$ cat config.mk
export PLATFORM = ihp-sg13g2
export DESIGN_NAME = int_vector_ctl
export DESIGN_NICKNAME = d
export VERILOG_FILES = /design/src/rtl/int_vector_ctl.sv
export SDC_FILE = /design/constraint.sdc
export NUM_CORES = 1
export LEC_CHECK = 0
export ABC_CLOCK_PERIOD_IN_PS = 900
export BUFFER_PORTS_ARGS = -buffer_cell sg13g2_buf_2
export CORE_AREA = 18 18 81 84
export DETAILED_ROUTE_END_ITERATION = 7
export DIE_AREA = 0 0 99 102
export PLACE_DENSITY = 0.7
export SLEW_MARGIN = 20
export SYNTH_ARGS = -nofsm -noshare
export SYNTH_HDL_FRONTEND = slang
export SYNTH_SLANG_ARGS = --single-unit
$ cat constraint.sdc
create_clock -name clk -period 0.9 [get_ports clk]
set_input_delay 0.18 -clock clk [delete_from_list [all_inputs] [get_ports clk]]
set_output_delay 0.18 -clock clk [all_outputs]
set_load 0.05 [all_outputs]
$ cat src/rtl/int_vector_ctl.sv
// int_vector_ctl: vectored interrupt controller that issues one-cycle PC-load strobes to a CPU core.
// Optional source mask register is enabled by defining INT_MASK_EN.
module int_vector_ctl #(
   parameter int          NSRC       = 4,
   parameter logic [31:0] RESET_VEC  = 32'h0000_0000,
   parameter logic [31:0] VEC_BASE   = 32'h0000_0100,
   parameter logic [31:0] VEC_STRIDE = 32'h10
) (
   input  logic            clk,
   input  logic            rst,
   input  logic [NSRC-1:0] irq,
   input  logic            ack,
   input  logic            mask_we,
   input  logic [NSRC-1:0] mask_wd,
   output logic            INT,
   output logic [31:0]     entryPoint,
   output logic            busy,
   output logic [1:0]      cause,
   output logic [NSRC-1:0] pending
);
   typedef enum logic [1:0] {BOOT, IDLE, ISSUE, SERVICE} state_t;
   state_t          r_state, w_state_nxt;
   logic [NSRC-1:0] r_irq_q, w_mask, w_req, w_clr;
   logic [1:0]      w_sel, w_cause_nxt;
   logic [31:0]     w_ep_nxt;
   logic            w_int_nxt, w_busy_nxt;
`ifdef INT_MASK_EN
   logic [NSRC-1:0] r_mask;
   always_ff @(posedge clk)
      if (rst) r_mask <= '1;
      else if (mask_we) r_mask <= mask_wd;
   assign w_mask = r_mask;
`else
   logic w_unused_mask;
   assign w_mask = '1;
   assign w_unused_mask = &{1'b0, mask_we, mask_wd};
`endif
   assign w_req = pending & w_mask;
   // lowest index wins: scan downwards so the last hit is the smallest
   always_comb begin
      w_sel = '0;
      for (int i = NSRC - 1; i >= 0; i--) w_sel = w_req[i] ? 2'(i) : w_sel;
   end
   always_comb begin
      w_state_nxt = r_state;
      w_int_nxt   = 1'b0;
      w_busy_nxt  = busy;
      w_ep_nxt    = entryPoint;
      w_cause_nxt = cause;
      w_clr       = '0;
      case (r_state)
         BOOT: begin
            w_state_nxt = IDLE;
            w_int_nxt   = 1'b1;
            w_ep_nxt    = RESET_VEC;
         end
         IDLE: if (|w_req) begin
            w_state_nxt = ISSUE;
            w_int_nxt   = 1'b1;
            w_busy_nxt  = 1'b1;
            w_cause_nxt = w_sel;
            w_ep_nxt    = VEC_BASE + 32'(w_sel) * VEC_STRIDE;
            w_clr       = NSRC'(1) << w_sel;
         end
         ISSUE: w_state_nxt = SERVICE;
         SERVICE: if (ack) begin
            w_state_nxt = IDLE;
            w_busy_nxt  = 1'b0;
         end
         default: w_state_nxt = BOOT;
      endcase
   end
   // a fresh edge on a line being issued this cycle keeps its pending bit set
   always_ff @(posedge clk)
      if (rst) begin
         r_state    <= BOOT;
         INT        <= 1'b0;
         entryPoint <= RESET_VEC;
         busy       <= 1'b0;
         cause      <= '0;
         pending    <= '0;
         r_irq_q    <= '1;
      end else begin
         r_state    <= w_state_nxt;
         INT        <= w_int_nxt;
         entryPoint <= w_ep_nxt;
         busy       <= w_busy_nxt;
         cause      <= w_cause_nxt;
         pending    <= (pending & ~w_clr) | (irq & ~r_irq_q);
         r_irq_q    <= irq;
      end
endmodule

==> results by group, run 1 <==
GRT
  – Vias in the first global route: 655
  – Largest net degree at the start of global routing: 9
  – GRT Total Usage: 4.255%
  – Initial antenna violation count: 0
  – Grt total ovfl: 0
  – Global-route wire length before repair: 4.406 mm

Clocking
  – H-tree depth: 2
  – Worst-path clk slew: 0.06 ns
  – Post-CTS Hold Fix Bufs: 0
  – Sinks on Clock Net: 17
  – Worst-skew pair later-pin latency: 0.19 ns
  – CTS max path bufs: 2
  – CTS buffer count: 5
  – CTS tree: built
  – CTS root buf: buf_2

Setup path
  – Critical path cell sequence: buf_1, buf_4
  – Worst Path Buf+Inv: 2
  – Worst path slowest cell: dfrbpq_2
  – Slowest stage delay, CP: 0.20 ns
  – Setup CP Type: reg -> out
  – Critical Path End Type: output port
  – Arrival @ worst endpoint: 0.66 ns
  – CP required: 0.72 ns
  – Crit Path Max Fanout: 5
  – Setup crit start kind: flop
  – Crit-path leading delay family: buffers and inverters

Pwr
  – Peak VDD IR: 3.997 mV
  – Pwr dens: 877.7 nW/um^2
  – Leakage power: 135.5 nW

Drt
  – Total wire length: 2.730 mm
  – First-pass DRT Iterations: 4
  – Via/cell ratio: 3.979
  – Routed via count: 577
  – Post-route DRC: 0
  – Routed len/inst: 18.83 microns
  – Iteration-0 DRC Markers: 22
  – Remaining antenna violation count after routing: 0

STA
  – Hold Slack: 0.1333 ns
  – Final-report setup violation count: 0
  – Slew margin rel.: 93.63%
  – Max-fanout violation count: 0
  – Final Hold Fails: 0
  – Max Slew Vio Count: 0
  – Fin crit period: 0.8418 ns
  – Max Fclk: 1188 MHz
  – Final worst-path cycle share: 93.54%
  – Actual slew at the worst max-slew pin: 0.1597 ns
  – Fin Clk Skew: 0.004476 ns
  – Unrepaired setup endpoints after global routing: yes

Synthesis
  – Mapped Avg Cell Area: 15.39 sq um
  – Post-synth top area share: 55.24%
  – Flops & latches, synth: 17
  – Syn Inst Count: 98
  – Largest cells by area after synthesis: dfrbpq_1 (55%), buf_1 (14%), a21oi_1 (6.6%)
  – Cell area after synthesis: 1508 sq um
  – YS warnings: 1
  – Synth cell types: 20
  – Seq/Total Area, Yosys: 55.24%
  – Area leader, netlist: dfrbpq_1

Finish
  – Fraction of layout cells with a size suffix above 1: 19.31%
  – Synth-to-Final Area Change: 25.63%
  – Nets: 156
  – Fillers: 255
  – Area occupied by multi-input gates: 420.9 sq um
  – Post-layout instance area: 1894 sq um
  – Antenna cell count: 0
  – Register area: 838.3 sq um

Job
  – Max Cap Viol: 0

Placement
  – Placed inst area: 1798 sq um
  – Dpl hpwl: 2.284 mm
  – RePlAce Congestion: 0.5448
  – IO Port Bufs: 17

Floorplan
  – I/O pins: 52
  – Rows: 17
  – DIE HEIGHT: 102 microns
  – Initial core utilization: 37.60%
  – Core footprint: 4010 sq um
  – Die ar.: 10100 sq um
  – Tap cells: 0
  – Die width: 99 microns

Status
  – Status: complete, no violations

Min path
  – Worst hold path type: in -> reg
## Yosys cell counts, drive strengths merged
cell    count
tiehi       1
tielo       1
nand3       1
a21oi      11
dfrbpq     17
a22oi       2
buf        30
a21o        1
or2         5
nor3        3
nor4        1
inv         4
nand2       4
nand2b      4
nor2b       3
o21ai       2
nor2        7
or3         1
## power breakdown
group	internal, W	total (W)	switching, W
sequential	0.00106	0.00107	0.0000165
combinational	0.0000665	0.000297	0.000231
clock	0.000120	0.000292	0.000172
total	0.00124	0.00166	0.000419
## layer usage
metal   global-route usage, %  vias up  routed length (microns)  share of wire, %
Metal2                  11.66      226                     1708                63
Metal1                      -      348                        -                 -
Metal3                  5.946        3                     1014                37
Metal4                      0        0                        7              0.26
Metal5                      0        -                        0                 0
## through the flow
step	setup TNS, ns	util, %	setup WS [ns]	total power, W	instances
4_1_cts	0	46.38	0.01876	0.001670	141
3_5_place_dp	0	44.84	0.04577	0.001374	133
2_1_floorplan	0	-	0.005804	0.001346	142
3_3_place_gp	0	44.84	0.06842	0.001370	133
6_report	0	47.24	0.05818	0.001663	145
5_1_grt	-0.02193	47.24	-0.01319	0.001744	145
## state kept, by name (all words and copies together) (netlist names)
register,flops
INT,1
busy,1
cause,2
entryPoint,3
pending,4
r_irq_q,4
r_state,2
## worst register-to-register path, stage delays in order (launching register included)
cell	delay [ns]
dfrbpq_2	0.21
nor4_2	0.18
nand2b_2	0.16
or3_1	0.10
a21oi_1	0.06
## cells by family after synthesis
family / after synthesis / share of synthesized area, %
DFF: 17 / 55.24
other: 2 / 0.9627
buffers and inverters: 34 / 15.89
and+or+nand+nor: 29 / 17.81
AOI/OAI and AO/OA: 16 / 10.10
## final cells by class
class | instances | share of cell area [%]
clock buffers | 5 | 2.395
clock inverters | 3 | 0.8621
inverters | 4 | 1.149
multi-input cells | 45 | 22.22
flip-flops and latches | 17 | 44.25
tie cells | 46 | 17.62
repair buffers | 25 | 11.49
## path summary, 6_finish.rpt
| check | from | end | slack (ns) | cells past startpoint |
|---|---|---|---|---|
| setup / recovery | pending[0] | pending[0] | 0.06 | 2 |
| hold / removal | rst | pending[1] | 0.13 | 2 |
| setup reg to reg | pending[1] | cause[0] | 0.07 | 4 |
| hold reg to reg | cause[1] | cause[1] | 0.29 | 2 |
## cells in the final DEF, fill, tap and decap left out, types with 2 or more instances in the layout
cell | netlist | layout
nand2_1 | 4 | 4
buf_2 | 0 | 21
inv_1 | 4 | 7
tielo | 1 | 29
nor2_1 | 7 | 7
a22oi_1 | 2 | 2
dfrbpq_1 | 17 | 14
tiehi | 1 | 17
nand2b_1 | 3 | 3
nor2b_1 | 2 | 2
buf_1 | 30 | 8
o21ai_1 | 2 | 2
a21oi_1 | 11 | 11
nor3_1 | 3 | 3
dfrbpq_2 | 0 | 3
or2_1 | 5 | 5
## timing repair
action,in CTS,in global routing
setup buffers,0,4
endpoints found under the setup margin,0,3
gates resized for setup,0,1
(Power assumes the default switching activity.)
==> run 2, diff against run 1 <==
--- a/config.mk
+++ b/config.mk
@@ -7,9 +7,9 @@
 export LEC_CHECK = 0
 export ABC_CLOCK_PERIOD_IN_PS = 900
 export BUFFER_PORTS_ARGS = -buffer_cell sg13g2_buf_2
-export CORE_AREA = 18 18 81 84
+export CORE_AREA = 20 20 83 86
 export DETAILED_ROUTE_END_ITERATION = 7
-export DIE_AREA = 0 0 99 102
+export DIE_AREA = 0 0 103 106
 export PLACE_DENSITY = 0.7
 export SLEW_MARGIN = 20
 export SYNTH_ARGS = -nofsm -noshare
==> run 2 against run 1 <==
Against the previous run:
- count of clock-buffer cells in the layout did not move
- combinational power barely moved
- clock power barely moved
- via count did not move
==> results by group, run 2 (synthesis gave the netlist of run 1 again) <==
GRT
  – Global-route wire length before repair: 4.327 mm
  – Initial antenna violation count: 0
  – Largest net degree at the start of global routing: 9
  – GRT Total Usage: 3.930%
  – Grt total ovfl: 0
  – Vias in the first global route: 645

Floorplan
  – Initial core utilization: 39.95%
  – Rows: 16
  – Core footprint: 3774 sq um
  – DIE HEIGHT: 106 microns
  – Tap cells: 0
  – Die width: 103 microns
  – Die ar.: 10920 sq um
  – I/O pins: 52

STA
  – Fin crit period: 0.8397 ns
  – Final-report setup violation count: 0
  – Unrepaired setup endpoints after global routing: yes
  – Actual slew at the worst max-slew pin: 0.1560 ns
  – Fin Clk Skew: 0.01058 ns
  – Max Slew Vio Count: 0
  – Max-fanout violation count: 0
  – Max Fclk: 1191 MHz
  – Slew margin rel.: 93.78%
  – Hold Slack: 0.1644 ns
  – Final Hold Fails: 0
  – Final worst-path cycle share: 93.30%

Finish
  – Synth-to-Final Area Change: 26.11%
  – Nets: 155
  – Commonest non-fill, non-tap cell in the layout: tielo
  – Fraction of layout cells with a size suffix above 1: 20.83%
  – Area occupied by multi-input gates: 424.6 sq um
  – Top Registers: pending x4, r_irq_q x4, entryPoint x3
  – Antenna cell count: 0
  – Register area: 838.3 sq um
  – Fillers: 231
  – Final cell count without fillers: 144
  – Most frequent cells in the layout: tielo (29), buf_2 (22), tiehi (17), dfrbpq_1 (14), a21oi_1 (11)
  – Post-layout instance area: 1901 sq um

Setup path
  – R2R setup slack: 0.08 ns
  – Critical path cell sequence: buf_1, buf_2
  – Launch point of the worst reg-to-reg path: pending[1]
  – Slowest stage delay, CP: 0.21 ns
  – Setup crit start kind: flop
  – Crit Path Max Fanout: 4
  – Setup CP Type: reg -> out
  – Arrival @ worst endpoint: 0.66 ns
  – Critical Path End Type: output port
  – Worst-case reg-to-reg path depth: 4
  – Worst path slowest cell: dfrbpq_1
  – CP required: 0.72 ns
  – R2r endpoint: entryPoint[4]

Clocking
  – H-tree depth: 2
  – Post-CTS Hold Fix Bufs: 0
  – Worst-skew pair later-pin latency: 0.19 ns
  – CTS max path bufs: 2
  – CTS buffer count: 5
  – CTS tree: built
  – CTS root buf: buf_2
  – Sinks on Clock Net: 17
  – Worst-path clk slew: 0.06 ns

Pwr
  – Switching fraction of total power: 25.16%
  – Flop pwr share: 64.4%
  – Clk network pwr share: 17.5%
  – Switch Pwr: 0.0004187 W
  – Leakage power: 121.8 nW
  – Pwr dens: 875.1 nW/um^2
  – Combinational fraction of design power: 18.0%
  – Peak VDD IR: 4.902 mV
  – Final Power: 0.001664 W
  – P_int: 0.001245 W

Placement
  – Dpl hpwl: 2.425 mm
  – Post-Place Cells: 134
  – IO Port Bufs: 17
  – Placed inst area: 1805 sq um
  – RePlAce Congestion: 0.5089

Drt
  – Iteration-0 DRC Markers: 35
  – Remaining antenna violation count after routing: 0
  – Routed via count: 577
  – First-pass DRT Iterations: 2
  – Total wire length: 2.883 mm
  – Via/cell ratio: 4.007
  – Post-route DRC: 0
  – Routed len/inst: 20.02 microns

Min path
  – Hold endpoint: pending[3]
  – Worst hold path type: in -> reg
  – Hold path cells: 3
  – Hold path start: irq[3]

Job
  – Max Cap Viol: 0

Status
  – Status: complete, no violations
[run 2: cell count changes in the layout (fill, tap and decap cells not counted)]
| cell | before | now |
|---|---|---|
| nor2_2 | 0 | 1 |
| buf_4 | 1 | 0 |
| nor2_1 | 7 | 6 |
| buf_2 | 21 | 22 |
| buf_1 | 8 | 6 |
| buf_8 | 0 | 1 |
[run 2: worst max-delay path by stage]
stage / end / cells after the start / from / slack [ns]
floorplan: cause[0] / 4 / pending[3] / 0.006
global placement: cause[0] / 4 / pending[1] / 0.07
detailed placement: entryPoint[4] / 4 / pending[1] / 0.05
CTS: pending[0] / 2 / pending[0] / 0.03
global route: cause[0] / 4 / pending[0] / -0.004
finish: pending[3] / 2 / pending[3] / 0.06
[run 2: layer usage]
metal   vias up  GRT usage (%)  wire (microns)
Metal1      346              -               -
Metal2      229          10.62            1727
Metal3        2          5.826            1155
Metal4        0              0               1
Metal5        -              0               0
[run 2: critical path: cells and delay by family (launching register included)]
kind,cells,cell delay [ns]
flops,1,0.21
buf+inv,2,0.26
[run 2: stage by stage]
step	util, %	setup TNS [ns]	setup WS (ns)
after global placement	47.84	0	0.06514
after floorplan	-	0	0.005804
final	50.38	0	0.06028
after detailed placement	47.84	0	0.04513
after global routing	50.38	-0.005435	-0.003503
after CTS	49.47	0	0.02532
[run 2: final cells by class]
class | instances | share of cell area (%)
sequential | 17 | 44.08
multi-input combinational | 45 | 22.33
tie | 46 | 17.56
timing repair buffer | 24 | 11.64
clock buffer | 5 | 2.385
inverter | 4 | 1.145
clock inverter | 3 | 0.8588
[run 2: power groups by stage]
stage          logic, W  clock network [W]  registers (W)
2_1_floorplan  0.000213                  0        0.00113
3_3_place_gp   0.000285                  0        0.00109
3_5_place_dp   0.000287                  0        0.00109
4_1_cts        0.000288           0.000302        0.00107
5_1_grt        0.000326           0.000329        0.00107
6_report       0.000300           0.000292        0.00107
[run 2: repair_timing]
item | CTS | global route
endpoints found under the setup margin | 0 | 4
setup buffers | 0 | 2
resized for setup | 0 | 4
hold endpoints to repair | 0 | 0
==> run 3, diff against run 2 <==
==> constraint.sdc (replaced) <==
create_clock -name clk -period 0.9 [get_ports clk]
set_input_delay 0.18 -clock clk [delete_from_list [all_inputs] [get_ports clk]]
set_output_delay 0.18 -clock clk [all_outputs]
set_load 0.01 [all_outputs]
==> run 3 against run 2 <==
Against the previous run:
- fmax grew 2.0%
- routed wire length down 2.6%
- non-clock buffer count rose by 2
- worst hold slack better by 0.0017 ns
- largest cell class unchanged
- largest power group unchanged
==> results by group, run 3 (synthesis gave the netlist of run 1 again) <==
Clocking
  – Sinks on Clock Net: 17
  – CTS root buf: buf_2
  – H-tree depth: 2
  – Post-CTS Hold Fix Bufs: 0
  – CTS tree: built
  – CTS buffer count: 5
  – Worst-skew pair later-pin latency: 0.19 ns
  – Worst-path clk slew: 0.06 ns
  – CTS max path bufs: 2

Floorplan
  – Tap cells: 0
  – Rows: 16
  – I/O pins: 52
  – Die ar.: 10920 sq um
  – DIE HEIGHT: 106 microns
  – Die width: 103 microns
  – Core footprint: 3774 sq um
  – Initial core utilization: 39.95%

STA
  – Max Fclk: 1214 MHz
  – Final worst-path cycle share: 91.50%
  – Slew margin rel.: 93.32%
  – Fin Clk Skew: 0.007082 ns
  – Fin crit period: 0.8235 ns
  – Actual slew at the worst max-slew pin: 0.1674 ns
  – Unrepaired setup endpoints after global routing: no
  – Hold Slack: 0.1661 ns
  – Final Hold Fails: 0
  – Max-fanout violation count: 0
  – Max Slew Vio Count: 0
  – Final-report setup violation count: 0
  – Fin Setup TNS: 0 ns

Pwr
  – Peak VDD IR: 4.089 mV
  – Leakage power: 121.9 nW
  – Final Power: 0.001530 W
  – Pwr dens: 807.8 nW/um^2

Setup path
  – Crit Path Max Fanout: 5
  – Critical path cell sequence: nor4_2, nand2b_2, or3_1, a21oi_1
  – CP required: 0.98 ns
  – Setup CP Type: reg -> reg
  – Slowest stage delay, CP: 0.19 ns
  – Critical Path End Type: flop
  – Worst path slowest cell: dfrbpq_1
  – Critical Path Start: pending[1]
  – Setup crit start kind: flop
  – Launch point of the worst reg-to-reg path: pending[1]
  – Arrival @ worst endpoint: 0.90 ns

Placement
  – RePlAce Congestion: 0.5265
  – Dpl hpwl: 2.373 mm
  – IO Port Bufs: 17
  – Post-Place Cells: 136

GRT
  – GRT busiest layer: Metal2
  – Grt total ovfl: 0
  – Global-route wire length before repair: 4.269 mm
  – Largest net degree at the start of global routing: 9
  – Initial antenna violation count: 0
  – Vias in the first global route: 647
  – GRT Total Usage: 3.901%
  – Global-route track usage on Metal3: 6.616%
  – GR Util Metal2: 9.379%
  – Global routing usage on Metal4: 0%

Drt
  – Total wire length: 2.808 mm
  – First-pass DRT Iterations: 4
  – Via/cell ratio: 4.055
  – Iteration-0 DRC Markers: 12
  – Routed via count: 592
  – DR WL Metal4: 18 microns
  – Post-route DRC: 0
  – Remaining antenna violation count after routing: 0
  – Metal3 WL: 1.197 mm
  – Metal2 WL: 1.592 mm
  – Routed len/inst: 19.23 microns

Finish
  – Most frequent cells in the layout: tielo (29), buf_2 (22), dfrbpq_1 (17), tiehi (17), a21oi_1 (11)
  – Nets: 157
  – Top Registers: pending x4, r_irq_q x4, entryPoint x3
  – Final cell count without fillers: 146
  – Commonest non-fill, non-tap cell in the layout: tielo
  – Antenna cell count: 0
  – Synth-to-Final Area Change: 25.63%
  – Fraction of layout cells with a size suffix above 1: 17.81%

Job
  – Max Cap Viol: 0

Status
  – Status: complete, no violations

Min path
  – Worst hold path type: in -> reg
  – Hold path start: irq[0]
## run 3: cell types whose count changed in the layout (fill, tap and decap cells not counted), sizes merged
| cell | before | now |
|---|---|---|
| buf | 29 | 31 |
## run 3: path summary, 6_finish.rpt
check	to	slack, ns	cells after the start
setup reg to reg	entryPoint[4]	0.08	4
hold / removal	r_irq_q[0]	0.17	2
setup / recovery	entryPoint[4]	0.08	4
hold reg to reg	cause[1]	0.30	2
## run 3: cell type report
class                           instances  area, sq um
Fill cell                             236         1880
Sequential cell                        17        832.8
Multi-Input combinational cell         45        424.6
Tie cell                               46        333.8
Timing Repair Buffer                   26        219.5
Clock buffer                            5        45.36
Inverter                                4        21.77
Clock inverter                          3        16.33
## run 3: per-stage QoR
step                utilization, %  worst slack [ns]  cell area [sq um]
floorplan                        -            0.1093               1827
global placement             48.08           0.08587               1814
detailed placement           48.08           0.07041               1814
CTS                          49.71           0.05482               1876
global route                 50.19           0.01113               1894
finish                       50.19           0.07647               1894
## run 3: layer usage
metal   share of wire [%]  vias up
Metal1                  -      350
Metal2                 57      240
Metal3                 43        2
Metal4               0.64        0
Metal5                  0        -
## run 3: worst max-delay path: cells and delay by family (launching register included)
kind	cells	cell delay (ns)
simple gates	3	0.46
compound gates	1	0.06
flops	1	0.19
## run 3: repair_timing
| action | 4_1_cts | 5_1_grt |
|---|---|---|
| setup endpoints to repair | 0 | 3 |
| hold endpoints to repair | 0 | 0 |
| resized for setup | 0 | 1 |
| setup buffers | 0 | 2 |
## run 3: where the power goes
part,switching (W),internal [W]
clock,0.000175,0.000120
combinational,0.000102,0.0000653
sequential,0.0000134,0.00105
total,0.000290,0.00124
